==> src/rtl/alu_issue_stage.sv <==
// -----------------------------------------------------------------------------
// alu_issue_stage
//
// Two-entry skid buffer sitting between the instruction source and the ALU
// decoder/datapath. Entries are {op, a, b}. The main register always drives
// out_*; the skid register absorbs one extra entry so that in_ready can be a
// pure register output (no combinational path from out_ready to in_ready).
//
// Ports
//   clk        rising-edge clock, sole clock domain
//   rst_n      synchronous active-low reset
//   flush      synchronous discard of all buffered entries
//   in_valid   upstream entry present
//   in_ready   stage can accept an entry this cycle (registered)
//   in_op      3-bit ALU opcode, passed through unmodified
//   in_a/in_b  WIDTH-bit operands
//   out_valid  entry presented to the ALU
//   out_ready  downstream consumes the entry
//   out_op     opcode into the decoder
//   out_a/b    operands into the datapath
//   issue_cnt  16-bit saturating issued-entry count (only with the macro)
//
// Build option
//   ALU_ISSUE_CNT_EN  when defined, adds the issue_cnt port and its counter.
// -----------------------------------------------------------------------------
module alu_issue_stage #(
    parameter int WIDTH = 8
) (
    input  logic             clk,
    input  logic             rst_n,
    input  logic             flush,
    input  logic             in_valid,
    output logic             in_ready,
    input  logic [2:0]       in_op,
    input  logic [WIDTH-1:0] in_a,
    input  logic [WIDTH-1:0] in_b,
`ifdef ALU_ISSUE_CNT_EN
    output logic [15:0]      issue_cnt,
`endif
    output logic             out_valid,
    input  logic             out_ready,
    output logic [2:0]       out_op,
    output logic [WIDTH-1:0] out_a,
    output logic [WIDTH-1:0] out_b
);

    // Occupancy states
    localparam logic [1:0] S_EMPTY = 2'd0;  // no entries
    localparam logic [1:0] S_ONE   = 2'd1;  // main full
    localparam logic [1:0] S_FULL  = 2'd2;  // main and skid full

    typedef struct packed {
        logic [2:0]       op;
        logic [WIDTH-1:0] a;
        logic [WIDTH-1:0] b;
    } entry_t;

    logic [1:0] state_q, state_d;
    entry_t     main_q,  main_d;
    entry_t     skid_q,  skid_d;
    logic       in_ready_q, in_ready_d;

    entry_t     in_ent;
    logic       accept;
    logic       pop;

    assign in_ent = '{op: in_op, a: in_a, b: in_b};

    // Both handshakes are qualified only by registered state, so nothing on
    // the output side depends combinationally on in_* or out_ready.
    assign out_valid = (state_q != S_EMPTY);
    assign in_ready  = in_ready_q;
    assign out_op    = main_q.op;
    assign out_a     = main_q.a;
    assign out_b     = main_q.b;

    assign accept = in_valid  & in_ready_q;
    assign pop    = out_valid & out_ready;

    always_comb begin
        state_d = state_q;
        main_d  = main_q;
        skid_d  = skid_q;

        if (flush) begin
            // Flush beats any concurrent accept or pop; data regs keep stale
            // contents, which are don't-care while out_valid is low.
            state_d = S_EMPTY;
        end else begin
            case (state_q)
                S_EMPTY: begin
                    if (accept) begin
                        main_d  = in_ent;
                        state_d = S_ONE;
                    end
                end
                S_ONE: begin
                    case ({accept, pop})
                        2'b10: begin
                            skid_d  = in_ent;
                            state_d = S_FULL;
                        end
                        2'b01: state_d = S_EMPTY;
                        2'b11: main_d = in_ent;  // replace popped head in place
                        default: ;
                    endcase
                end
                S_FULL: begin
                    // in_ready_q is low here, so accept cannot occur.
                    if (pop) begin
                        main_d  = skid_q;
                        state_d = S_ONE;
                    end
                end
                default: state_d = S_EMPTY;
            endcase
        end

        // Ready for next cycle is simply "not going to be full".
        in_ready_d = (state_d != S_FULL);
    end

    always_ff @(posedge clk) begin
        if (!rst_n) begin
            state_q    <= S_EMPTY;
            main_q     <= '0;
            skid_q     <= '0;
            in_ready_q <= 1'b0;
        end else begin
            state_q    <= state_d;
            main_q     <= main_d;
            skid_q     <= skid_d;
            in_ready_q <= in_ready_d;
        end
    end

`ifdef ALU_ISSUE_CNT_EN
    logic [15:0] cnt_q, cnt_d;

    // Counts real issues only: a pop cancelled by flush does not count,
    // but flush never clears the count.
    always_comb begin
        cnt_d = cnt_q;
        if (pop && !flush && (cnt_q != 16'hFFFF))
            cnt_d = cnt_q + 16'd1;
    end

    always_ff @(posedge clk) begin
        if (!rst_n) cnt_q <= '0;
        else        cnt_q <= cnt_d;
    end

    assign issue_cnt = cnt_q;
`endif

endmodule

==> config.mk <==
export PLATFORM = ihp-sg13g2
export DESIGN_NAME = alu_issue_stage
export DESIGN_NICKNAME = d
export VERILOG_FILES = /design/src/rtl/alu_issue_stage.sv
export SDC_FILE = /design/constraint.sdc
export NUM_CORES = 1
export LEC_CHECK = 0
export BUFFER_PORTS_ARGS = -buffer_cell sg13g2_buf_2
export CAP_MARGIN = 20
export CORE_ASPECT_RATIO = 1.5
export CORE_MARGIN = 18
export CORE_UTILIZATION = 53
export DETAILED_ROUTE_END_ITERATION = 16
export GPL_ROUTABILITY_DRIVEN = 0
export PLACE_DENSITY = 0.79
export SLEW_MARGIN = 20
export SYNTH_ARGS = -nofsm -noshare
export SYNTH_HDL_FRONTEND = slang
export SYNTH_SLANG_ARGS = --single-unit
==> constraint.sdc <==
create_clock -name clk -period 1.9 [get_ports clk]
set_input_delay 0.095 -clock clk [delete_from_list [all_inputs] [get_ports clk]]
set_output_delay 0.095 -clock clk [all_outputs]
set_load 0.03 [all_outputs]
== After elaboration in Yosys (flattened, before gate mapping) ==
Cells that the tools add are included.

* Equal/unequal tests: 9
* Muxes and demuxes: 9
* Bitwise operators: 3
* Reduce and logical (&&, ||, !) cells: 5

{| class="wikitable"
|+ Operators with widths
! kind !! number
|-
| $mux 19 || 3
|-
| $pmux 19 s3 || 1
|-
| $eq 2x2->1 const B || 3
|-
| $mux 2 || 3
|-
| $ne 2x2->1 const B || 3
|-
| $pmux 2 s3 || 1
|-
| $reduce_and 5->1 || 1
|-
| $eq 2x1->1 const B || 2
|-
| $pmux 2 s2 || 1
|-
| $reduce_and 3->1 || 1
|-
| $reduce_bool 3->1 || 1
|-
| $and 1x1->1 || 2
|-
| $logic_not 2->1 || 1
|-
| $ne 2x1->1 const B || 1
|-
| $reduce_bool 2->1 || 1
|-
| $not 1->1 || 1
|}

* Register bits after elaboration: 41
* Input bits: 24
* Word-level logic and storage cells: 34

== Longest topological paths before layout ==
Gate-level depths: netlist of the first run.

* Depth in word-level cells: 7
* Gate-level depth with buffers: 6
* Mapped depth without buffers: 4

== Least setup slack after synthesis of the first run ==
OpenSTA, ideal clock, no wires.

* Path type: flip-flop to flip-flop
* From: register in_ready_q, in the netlist in_ready
* To: register main_q (netlist bit out_a[7])
* Setup time: 0.130 ns
* Data arrival time: 0.999 ns
* Slack: 0.771 ns
* Stages on the path, launching flop included: 7
* Buffers on the path: 2
* Period minus slack after synthesis: 1.129 ns
* Path through: dfrbpq_1 > nand2_2 > or4_1 > buf_2 > buf_4 > a221oi_1 > nor3_2

* Word-level cells in the longest chain between the ends: 4

{| class="wikitable"
|+ RTL lines
! what !! line !! source
|-
| start, declared || 61 || <nowiki>logic in_ready_q, in_ready_d;</nowiki>
|-
| start signal, assigned || 133 || <nowiki>in_ready_q <= in_ready_d;</nowiki>
|-
| $and 1x1->1 * || 77 || <nowiki>assign accept = in_valid & in_ready_q;</nowiki>
|-
| $eq 2x2->1 || 98 || <nowiki>case ({accept, pop})</nowiki>
|-
| $ne 2x1->1 (no line) || n/a ||
|-
| $reduce_and 5->1 (no line) * || n/a ||
|-
| end signal, assigned || 131 || <nowiki>main_q <= main_d;</nowiki>
|-
| end, declared || 59 || <nowiki>entry_t main_q, main_d;</nowiki>
|}

Mark *: on every way between the ends. The rest lies on a longest branch, timed or not.
A chain may end at the register's enable or synchronous reset.

== Final worst setup path of the first run ==
* From: register in_ready_q, in the netlist in_ready
* To: register skid_q[14] (netlist name)

* Word-level cells in the longest chain between the ends: 3

{| class="wikitable"
|+ RTL lines
! what !! line !! source
|-
| $and 1x1->1 || 77 ||
|-
| $eq 2x2->1 || 98 ||
|-
| $reduce_and 3->1 (no line) || n/a ||
|-
| end signal, assigned || 132 || <nowiki>skid_q <= skid_d;</nowiki>
|-
| end, declared || 60 || <nowiki>entry_t skid_q, skid_d;</nowiki>
|}

No other way between the ends.

==> impl_metrics.py, run 1 <==
metrics = {
    "critical_path": {
        "crit_buf_inv": 3,
        "critical_path_required_ns": 2.00,
        "cp_slowest_cell": "dfrbpq_1",
        "slowest_delay_ns": 0.20,
        "cp.arrival_ns": 1.43,
        "end_kind": "register",
        "startpoint": "in_ready",
        "reg2reg_slack_ns": 0.57,
        "reg2regPathDepth": 7,
        "worstSetupPathType": "register to register",
        "crit_path_frequent_cell": "buf_1",
        "r2r-end": "skid_q[14]",
        "worstPathMaxFanout": 8,
        "r2r_start": "in_ready",
        "crit_family": "buffers and inverters",
        "crit_end": "skid_q[14]",
        "crit_cells": 7,
        "start_kind": "register",
        "worstPathCellList": "nand2_2 -> nor4_1 -> buf_1 -> buf_1 -> buf_1 -> nand2_1 -> a21oi_1",
    },
    "timing": {
        "finalSetupTns_ns": 0,
        "fin_crit_ns": 1.33,
        "slew_violations": 0,
        "slew-limit-headroom": 0.874,
        "setup_slack_ns": 0.568,
        "fin_worst_skew_ns": 0.00393,
        "setup_viol": 0,
        "worst_slew_pin_slew_ns": 0.315,
        "fanout_violations": 0,
        "rsz0062_at_grt": "no",
        "fmax_ghz": 0.751,
        "layout_worst_path_cycle_share": 0.701,
        "finalHoldViolCount": 0,
    },
    "pwr": {
        "leakage_nw": 164,
        "p_sw_uw": 293,
        "ir_worst_vdd_mv": 4.74,
        "p_int_mw": 1.43,
        "seqPwrFrac": 0.695,
        "fin_total_pwr_mw": 1.73,
        "pwr-share-comb": 0.079,
        "power_density_nw_per_um2": 367,
        "swShare": 0.169,
        "p_clk_frac": 0.226,
    },
    "grt": {
        "grt_max_degree": 9,
        "grt_pass1_vias": 1846,
        "grt_pass1_wl_um": 11400,
        "grt_overflow": 0,
        "antenna_found_initial": 0,
        "grtUsageTotal": 0.0711,
    },
    "hold_path": {
        "hold_path_class": "input port to register",
        "min-delay-start": "in_b[7]",
        "hold-path-cell-count": 3,
    },
    "drt": {
        "drtIter0Drc": 170,
        "drcViolationCount": 0,
        "viasPerCell": 5.51,
        "wl_per_cell_um": 21.3,
        "wl_um": 6960,
        "vias": 1803,
        "drt_pass1_iterations": 4,
        "ant_nets": 0,
    },
    "final_layout": {
        "nets": 346,
        "antennaDiodeCount": 0,
        "drive_gt1_frac": 0.217,
        "layout_commonest_cell": "buf_2",
        "final_cell_mix": "45 x buf_2, 41 x dfrbpq_1, 41 x tiehi, 29 x nor3_1, 26 x buf_1",
        "syn_to_final_growth_pct": 23.4,
    },
    "yosys": {
        "syn_avg_cell_area_um2": 17.6,
        "ys_seq_area_frac": 0.527,
        "ys_seq_elements": 41,
        "yosysTopAreaCell": "dfrbpq_1",
        "syn_inst": 217,
        "yosysWarningCount": 1,
        "synth_top_area_frac": 0.527,
        "yosysUniqueCellTypes": 25,
        "synth_area_leaders": "dfrbpq_1 53%, a221oi_1 7.2%, nor3_1 6.9%, nand2b_1 4.8%, nor2b_1 4.8%",
        "syn_area_um2": 3810,
    },
    "floorplanning": {
        "start_util": 0.544,
        "die_y_um": 140,
        "taps": 0,
        "dieArea_um2": 14700,
        "rows": 27,
        "coreArea_um2": 7010,
        "ios": 45,
        "die_x_um": 105,
    },
    "cts": {
        "clkLatencyLatePin_ns": 0.22,
        "clk_pin_slew_ns": 0.05,
        "htree_num_levels": 3,
        "numCtsBuffers": 9,
        "cts-root-buf": "buf_4",
        "clockBufferDepth": 2,
        "cts-resized-gates": 0,
        "cts_tree": "built",
        "clkSinkCount": 41,
    },
    "placed_design": {
        "hpwl_um": 5320,
        "detailedPlace.worstSlack_ns": 0.588,
        "portBuffers": 44,
    },
    "run_status": {
        "status": "completed",
    },
    "flow_run": {
        "cap_viol_max_count": 0,
    },
}
## how the worst min path moves through the flow
stage                            end  slack, ns
final                      skid_q[7]       0.04
after global routing      skid_q[15]       0.03
after CTS                   in_ready       0.01
after detailed placement    in_ready       0.26
after global placement      in_ready       0.25
after floorplan           state_q[0]       0.15
## kinds of logic after synthesis
| kind of cell | Yosys count | synth area share |
|---|---|---|
| other cells | 1 | 0.00190 |
| simple gates | 111 | 0.286 |
| flops | 41 | 0.527 |
| mux | 1 | 0.00524 |
| compound gates | 41 | 0.125 |
| buf+inv | 22 | 0.0548 |
## routing by layer
metal   vias up  wire [um]  GRT usage
Metal2      797       3900      0.197
Metal1      978          -          -
Metal5        -          0          0
Metal3       28       2840     0.0986
Metal4        0        221          0
## registers in the layout, indices dropped and copies added (netlist names)
| signal | flops |
|---|---|
| out_a | 8 |
| in_ready | 1 |
| out_op | 3 |
| state_q | 2 |
| skid_q | 19 |
| out_b | 8 |
## Yosys cell counts (all sizes together)
cell type   n
inv         4
dfrbpq     41
nor3       40
a21oi      19
nor4        3
nand2b     20
nor2b      21
buf        18
mux2        1
a22oi       1
nor2        2
and2        1
o21ai       2
tiehi       1
a221oi     19
or4         2
nand2      22
## power groups by stage
stage	Sequential (mW)	Combinational (mW)	Clock (mW)
floorplan	1.23	0.0652	0
global placement	1.22	0.132	0
global route	1.20	0.149	0.441
detailed placement	1.22	0.134	0
finish	1.20	0.136	0.390
CTS	1.20	0.134	0.405
## final cells by class
| cell class | instances | area [um2] |
|---|---|---|
| tie cells | 41 | 298 |
| repair buffers | 72 | 613 |
| multi-input cells | 153 | 1590 |
| fillers | 365 | 2300 |
| clock inverters | 7 | 38.1 |
| flip-flops and latches | 41 | 2010 |
| clock buffers | 9 | 131 |
| inverters | 4 | 27.2 |
## what timing repair did
item,in CTS,in global routing
hold endpoints to repair,0,1
hold buffers,0,1
setup buffers,0,0
## worst reg2reg max path, stage delays in order, from the launching register on
cell and delay, ns:
dfrbpq_1 0.20, nand2_2 0.11, nor4_1 0.20, buf_1 0.20, buf_1 0.17, buf_1 0.17
nand2_1 0.09, a21oi_1 0.07
## metrics by stage
stage	cell area (um2)	hold WS, ns	std cells	utilization
after floorplan	4100	0.154	257	-
final	4700	0.0406	327	0.671
after global placement	4520	0.253	310	0.645
after global routing	4700	0.0261	327	0.671
after CTS	4680	0.0143	326	0.669
after detailed placement	4520	0.257	310	0.645
(Power assumes the default switching activity.)
==> run 2: changes to the inputs <==
==> constraint.sdc (replaced) <==
create_clock -name clk -period 1.4 [get_ports clk]
set_input_delay 0.07 -clock clk [delete_from_list [all_inputs] [get_ports clk]]
set_output_delay 0.07 -clock clk [all_outputs]
set_load 0.03 [all_outputs]
==> run 2 against run 1 <==
Net effect: sequential cell count unchanged; maximum frequency is 7.8% higher; first-iteration DRC count decreased by 7.6%; die area stayed put; non-clock buffer count up 1; worst hold slack got worse by 0.029 ns; global-route usage about the same; worst setup slack got worse by 0.40 ns.
==> impl_metrics.py, run 2 (synthesis results as in run 1) <==
metrics = {
    "run_status": {
        "status": "completed",
    },
    "floorplanning": {
        "die_y_um": 140,
        "rows": 27,
        "ios": 45,
        "coreArea_um2": 7010,
        "dieArea_um2": 14700,
        "taps": 0,
        "start_util": 0.544,
        "die_x_um": 105,
    },
    "placed_design": {
        "portBuffers": 44,
        "detailedPlace.worstSlack_ns": 0.205,
        "placed_cell_area_um2": 4550,
        "hpwl_um": 5530,
    },
    "drt": {
        "viasPerCell": 5.65,
        "metal2_length_um": 4080,
        "drt_pass1_iterations": 4,
        "drtIter0Drc": 157,
        "vias": 1853,
        "drcViolationCount": 0,
        "dr_wl_metal3_um": 2880,
        "wl_metal4_um": 232,
        "ant_nets": 0,
        "wl_um": 7190,
        "wl_per_cell_um": 21.9,
    },
    "cts": {
        "clockBufferDepth": 2,
        "clk_pin_slew_ns": 0.05,
        "htree_num_levels": 3,
        "cts_setup_buffers": 0,
        "clkSinkCount": 41,
        "cts-resized-gates": 0,
        "cts-root-buf": "buf_4",
        "numCtsBuffers": 9,
        "cts_tree": "built",
        "clkLatencyLatePin_ns": 0.23,
    },
    "final_layout": {
        "syn_to_final_growth_pct": 24.1,
        "multi_input_area_um2": 1590,
        "regArea_um2": 2010,
        "antennaDiodeCount": 0,
        "fin_area_um2": 4730,
        "nets": 347,
        "final_cell_mix": "48 x buf_2, 41 x dfrbpq_1, 41 x tiehi, 29 x nor3_1, 23 x buf_1",
        "largest-register": "skid_q",
        "layout_commonest_cell": "buf_2",
        "largest_reg_flops": 19,
        "drive_gt1_frac": 0.229,
        "num-fill-cells": 344,
    },
    "timing": {
        "fanout_violations": 0,
        "finalSetupTns_ns": 0,
        "finalHoldViolCount": 0,
        "rsz0062_at_grt": "no",
        "setup_slack_ns": 0.164,
        "worst_slew_pin_slew_ns": 0.369,
        "fmax_ghz": 0.809,
        "layout_worst_path_cycle_share": 0.883,
        "slew-limit-headroom": 0.853,
        "fin_worst_skew_ns": 0.00359,
        "setup_viol": 0,
        "slew_violations": 0,
        "timing.hold.ws_ns": 0.0116,
        "fin_crit_ns": 1.24,
    },
    "pwr": {
        "leakage_nw": 163,
        "fin_total_pwr_mw": 2.35,
        "power_density_nw_per_um2": 496,
        "ir_worst_vdd_mv": 3.04,
    },
    "hold_path": {
        "hold_path_class": "input port to register",
    },
    "grt": {
        "grt_pass1_vias": 1777,
        "grt_pass1_wl_um": 11300,
        "antenna_found_initial": 0,
        "grtUsageTotal": 0.0707,
        "grt_overflow": 0,
        "grt_max_degree": 9,
    },
    "critical_path": {
        "end_kind": "register",
        "worstPathCellList": "inv_4 -> or4_1 -> buf_1 -> a221oi_1 -> nor3_2",
        "worstSetupPathType": "register to register",
        "cp.arrival_ns": 1.34,
        "worstPathMaxFanout": 8,
        "critical_path_required_ns": 1.51,
        "start_kind": "register",
        "cp_slowest_cell": "or4_1",
        "slowest_delay_ns": 0.29,
    },
    "flow_run": {
        "cap_viol_max_count": 0,
    },
}
[run 2: cell types whose count changed in the layout (fill, tap and decap cells not counted)]
cell	change
buf_1	-3
buf_2	+3
buf_8	+1
[run 2: repair_timing]
action | 4_1_cts | 5_1_grt
endpoints found under the hold margin | 1 | 0
hold buffers | 1 | 0
setup endpoints to repair | 0 | 0
[run 2: power by group]
part	internal, mW	total (mW)	switching [mW]
sequential	1.62	1.63	0.0111
combinational	0.0763	0.185	0.109
clock	0.251	0.531	0.280
total	1.95	2.35	0.400
[run 2: layer usage]
metal	track usage	share of wire	vias up
Metal5	0	0	-
Metal4	0.000651	0.032	0
Metal3	0.0956	0.40	37
Metal2	0.198	0.57	830
Metal1	-	-	986
[run 2: stage by stage]
step / utilization / cells
after floorplan: - / 257
after global placement: 0.649 / 311
after detailed placement: 0.649 / 311
after CTS: 0.675 / 328
after global routing: 0.675 / 328
final: 0.675 / 328
[run 2: critical path, delay by kind of cell, from the launching register on]
family | cells | cell delay (ns)
AND/OR/NAND/NOR | 2 | 0.36
flip-flops | 1 | 0.28
buffers and inverters | 2 | 0.24
AO/OA/AOI/OAI | 1 | 0.24
[run 2: area by class of cell]
class / instances / area share
flip-flops and latches: 41 / 0.425
multi-input cells: 153 / 0.335
repair buffers: 73 / 0.136
tie cells: 41 / 0.0629
clock buffers: 9 / 0.0276
clock inverters: 7 / 0.00806
inverters: 4 / 0.00575
[run 2: final timing paths]
path / slack [ns] / endpoint / startpoint / cells after the start
setup reg to reg: 0.16 / out_a[7] / state_q[1] / 5
hold / removal: 0.01 / skid_q[15] / in_a[7] / 3
hold reg to reg: 0.31 / skid_q[9] / skid_q[9] / 2
setup / recovery: 0.16 / out_a[7] / state_q[1] / 5
==> run 3: changes to the inputs <==
--- a/config.mk
+++ b/config.mk
@@ -5,7 +5,7 @@
 export SDC_FILE = /design/constraint.sdc
 export NUM_CORES = 1
 export LEC_CHECK = 0
-export BUFFER_PORTS_ARGS = -buffer_cell sg13g2_buf_2
+export BUFFER_PORTS_ARGS = -buffer_cell sg13g2_buf_1
 export CAP_MARGIN = 20
 export CORE_ASPECT_RATIO = 1.5
 export CORE_MARGIN = 18
==> constraint.sdc (replaced) <==
create_clock -name clk -period 1.39 [get_ports clk]
set_input_delay 0.0695 -clock clk [delete_from_list [all_inputs] [get_ports clk]]
set_output_delay 0.0695 -clock clk [all_outputs]
set_load 0.03 [all_outputs]
==> run 3 against run 2 <==
Net effect: sequential cell count is the same; final cell count is the same; die area is the same; first-iteration DRC count shrank 31%; largest power group unchanged; highest routed layer unchanged.
==> impl_metrics.py, run 3 (synthesis results as in run 1) <==
metrics = {
    "floorplanning": {
        "die_x_um": 105,
        "ios": 45,
        "rows": 27,
        "coreArea_um2": 7010,
        "dieArea_um2": 14700,
        "taps": 0,
        "start_util": 0.544,
        "die_y_um": 140,
    },
    "timing": {
        "fin_crit_ns": 1.20,
        "fmax_ghz": 0.833,
        "finalHoldViolCount": 0,
        "layout_worst_path_cycle_share": 0.864,
        "slew_violations": 0,
        "timing.hold.ws_ns": 0.0235,
        "fanout_violations": 0,
        "rsz0062_at_grt": "no",
        "setup_viol": 0,
        "worst_slew_pin_slew_ns": 0.180,
        "fin_worst_skew_ns": 0.00577,
        "slew-limit-headroom": 0.928,
        "finalSetupTns_ns": 0,
    },
    "critical_path": {
        "start_kind": "register",
        "cp.arrival_ns": 1.31,
        "crit_buf_inv": 2,
        "slowest_delay_ns": 0.29,
        "cp_slowest_cell": "dfrbpq_1",
        "worstPathCellList": "inv_4 -> or4_1 -> buf_1 -> a221oi_1 -> nor3_2",
        "reg2reg_slack_ns": 0.19,
        "crit_family": "simple AND/OR/NAND/NOR gates",
        "critical_path_required_ns": 1.50,
        "end_kind": "register",
        "r2r_start": "state_q[1]",
        "r2r-end": "out_b[4]",
        "worstSetupPathType": "register to register",
        "reg2regPathDepth": 5,
        "worstPathMaxFanout": 8,
    },
    "final_layout": {
        "num-fill-cells": 376,
        "layout_commonest_cell": "buf_1",
        "largest-register": "skid_q",
        "antennaDiodeCount": 0,
        "largest_reg_flops": 19,
        "syn_to_final_growth_pct": 21.6,
        "drive_gt1_frac": 0.0884,
        "final_cell_mix": "69 x buf_1, 41 x dfrbpq_1, 41 x tiehi, 29 x nor3_1, 21 x nand2_1",
        "nets": 347,
    },
    "cts": {
        "clockBufferDepth": 2,
        "numCtsBuffers": 9,
        "htree_num_levels": 3,
        "clkSinkCount": 41,
        "cts_tree": "built",
        "cts-root-buf": "buf_4",
        "clk_pin_slew_ns": 0.04,
        "clkLatencyLatePin_ns": 0.22,
    },
    "drt": {
        "dr_wl_metal3_um": 2830,
        "viasPerCell": 5.61,
        "drt_pass1_iterations": 4,
        "drtIter0Drc": 109,
        "wl_um": 7200,
        "vias": 1840,
        "drcViolationCount": 0,
        "metal2_length_um": 4150,
        "wl_per_cell_um": 21.9,
        "wl_metal4_um": 216,
        "ant_nets": 0,
        "routed.top_layer": "Metal4",
    },
    "placed_design": {
        "hpwl_um": 5590,
        "portBuffers": 44,
    },
    "hold_path": {
        "whs_endpoint": "skid_q[1]",
        "hold-path-cell-count": 3,
        "min-delay-start": "in_b[1]",
        "hold_path_class": "input port to register",
    },
    "pwr": {
        "swShare": 0.168,
        "p_clk_frac": 0.224,
        "power_density_nw_per_um2": 505,
        "ir_worst_vdd_mv": 6.64,
        "p_sw_uw": 393,
        "p_int_mw": 1.95,
        "pwr-share-comb": 0.074,
        "seqPwrFrac": 0.701,
        "fin_total_pwr_mw": 2.34,
        "leakage_nw": 162,
    },
    "grt": {
        "grt_max_degree": 9,
        "grtUsageTotal": 0.0729,
        "grt_overflow": 0,
        "antenna_found_initial": 0,
        "grt_pass1_wl_um": 11800,
        "grt_pass1_vias": 1890,
    },
    "flow_run": {
        "cap_viol_max_count": 0,
    },
    "run_status": {
        "status": "completed",
    },
}
-- run 3: cell types whose count changed in the layout (fill, tap and decap cells not counted) --
cell,before,now
buf_8,1,0
buf_1,23,69
buf_2,48,3
-- run 3: repair_timing --
item / in CTS / in global routing
gates resized for setup: 0 / 0
hold buffers: 1 / 0
setup buffers: 0 / 0
hold endpoints to repair: 1 / 0
-- run 3: how the worst max path moves through the flow --
stage / end / slack [ns] / cells after the start / start
final: out_b[4] / 0.19 / 5 / state_q[1]
after global routing: out_b[5] / 0.05 / 5 / state_q[0]
after CTS: out_b[4] / 0.18 / 5 / state_q[0]
after detailed placement: out_b[3] / 0.20 / 5 / state_q[0]
after global placement: out_b[3] / 0.24 / 5 / state_q[0]
after floorplan: out_a[7] / 0.26 / 6 / in_ready
-- run 3: area by class of cell --
| class | count | area (um2) | area share |
|---|---|---|---|
| flip-flops and latches | 41 | 2010 | 0.434 |
| multi-input cells | 153 | 1590 | 0.342 |
| repair buffers | 73 | 544 | 0.118 |
| tie cells | 41 | 298 | 0.0642 |
| clock buffers | 9 | 131 | 0.0282 |
| clock inverters | 7 | 38.1 | 0.00823 |
| inverters | 4 | 27.2 | 0.00588 |
-- run 3: metrics by stage --
step / util / setup WS [ns] / cells / cell area (um2)
3_5_place_dp: 0.635 / 0.201 / 311 / 4450
4_1_cts: 0.661 / 0.182 / 328 / 4630
3_3_place_gp: 0.635 / 0.242 / 311 / 4450
6_report: 0.661 / 0.189 / 328 / 4630
5_1_grt: 0.661 / 0.0497 / 328 / 4630
2_1_floorplan: - / 0.261 / 257 / 4100
-- run 3: layer usage --
metal   up-vias  global-route usage
Metal3       35               0.100
Metal4        0                   0
Metal2      818               0.203
Metal1      987                   -
Metal5        -                   0
-- run 3: power by group through the flow --
stage / Clock (mW) / Sequential [mW] / Combinational, mW
floorplan: 0 / 1.69 / 0.0892
global placement: 0 / 1.66 / 0.168
detailed placement: 0 / 1.66 / 0.171
CTS: 0.539 / 1.64 / 0.173
global route: 0.586 / 1.64 / 0.193
finish: 0.525 / 1.64 / 0.174
-- run 3: worst register-to-register path, stage by stage (launching register included) --
cell and delay (ns):
dfrbpq_1 0.29, inv_4 0.06, or4_1 0.29, buf_1 0.17
a221oi_1 0.22, nor3_2 0.06
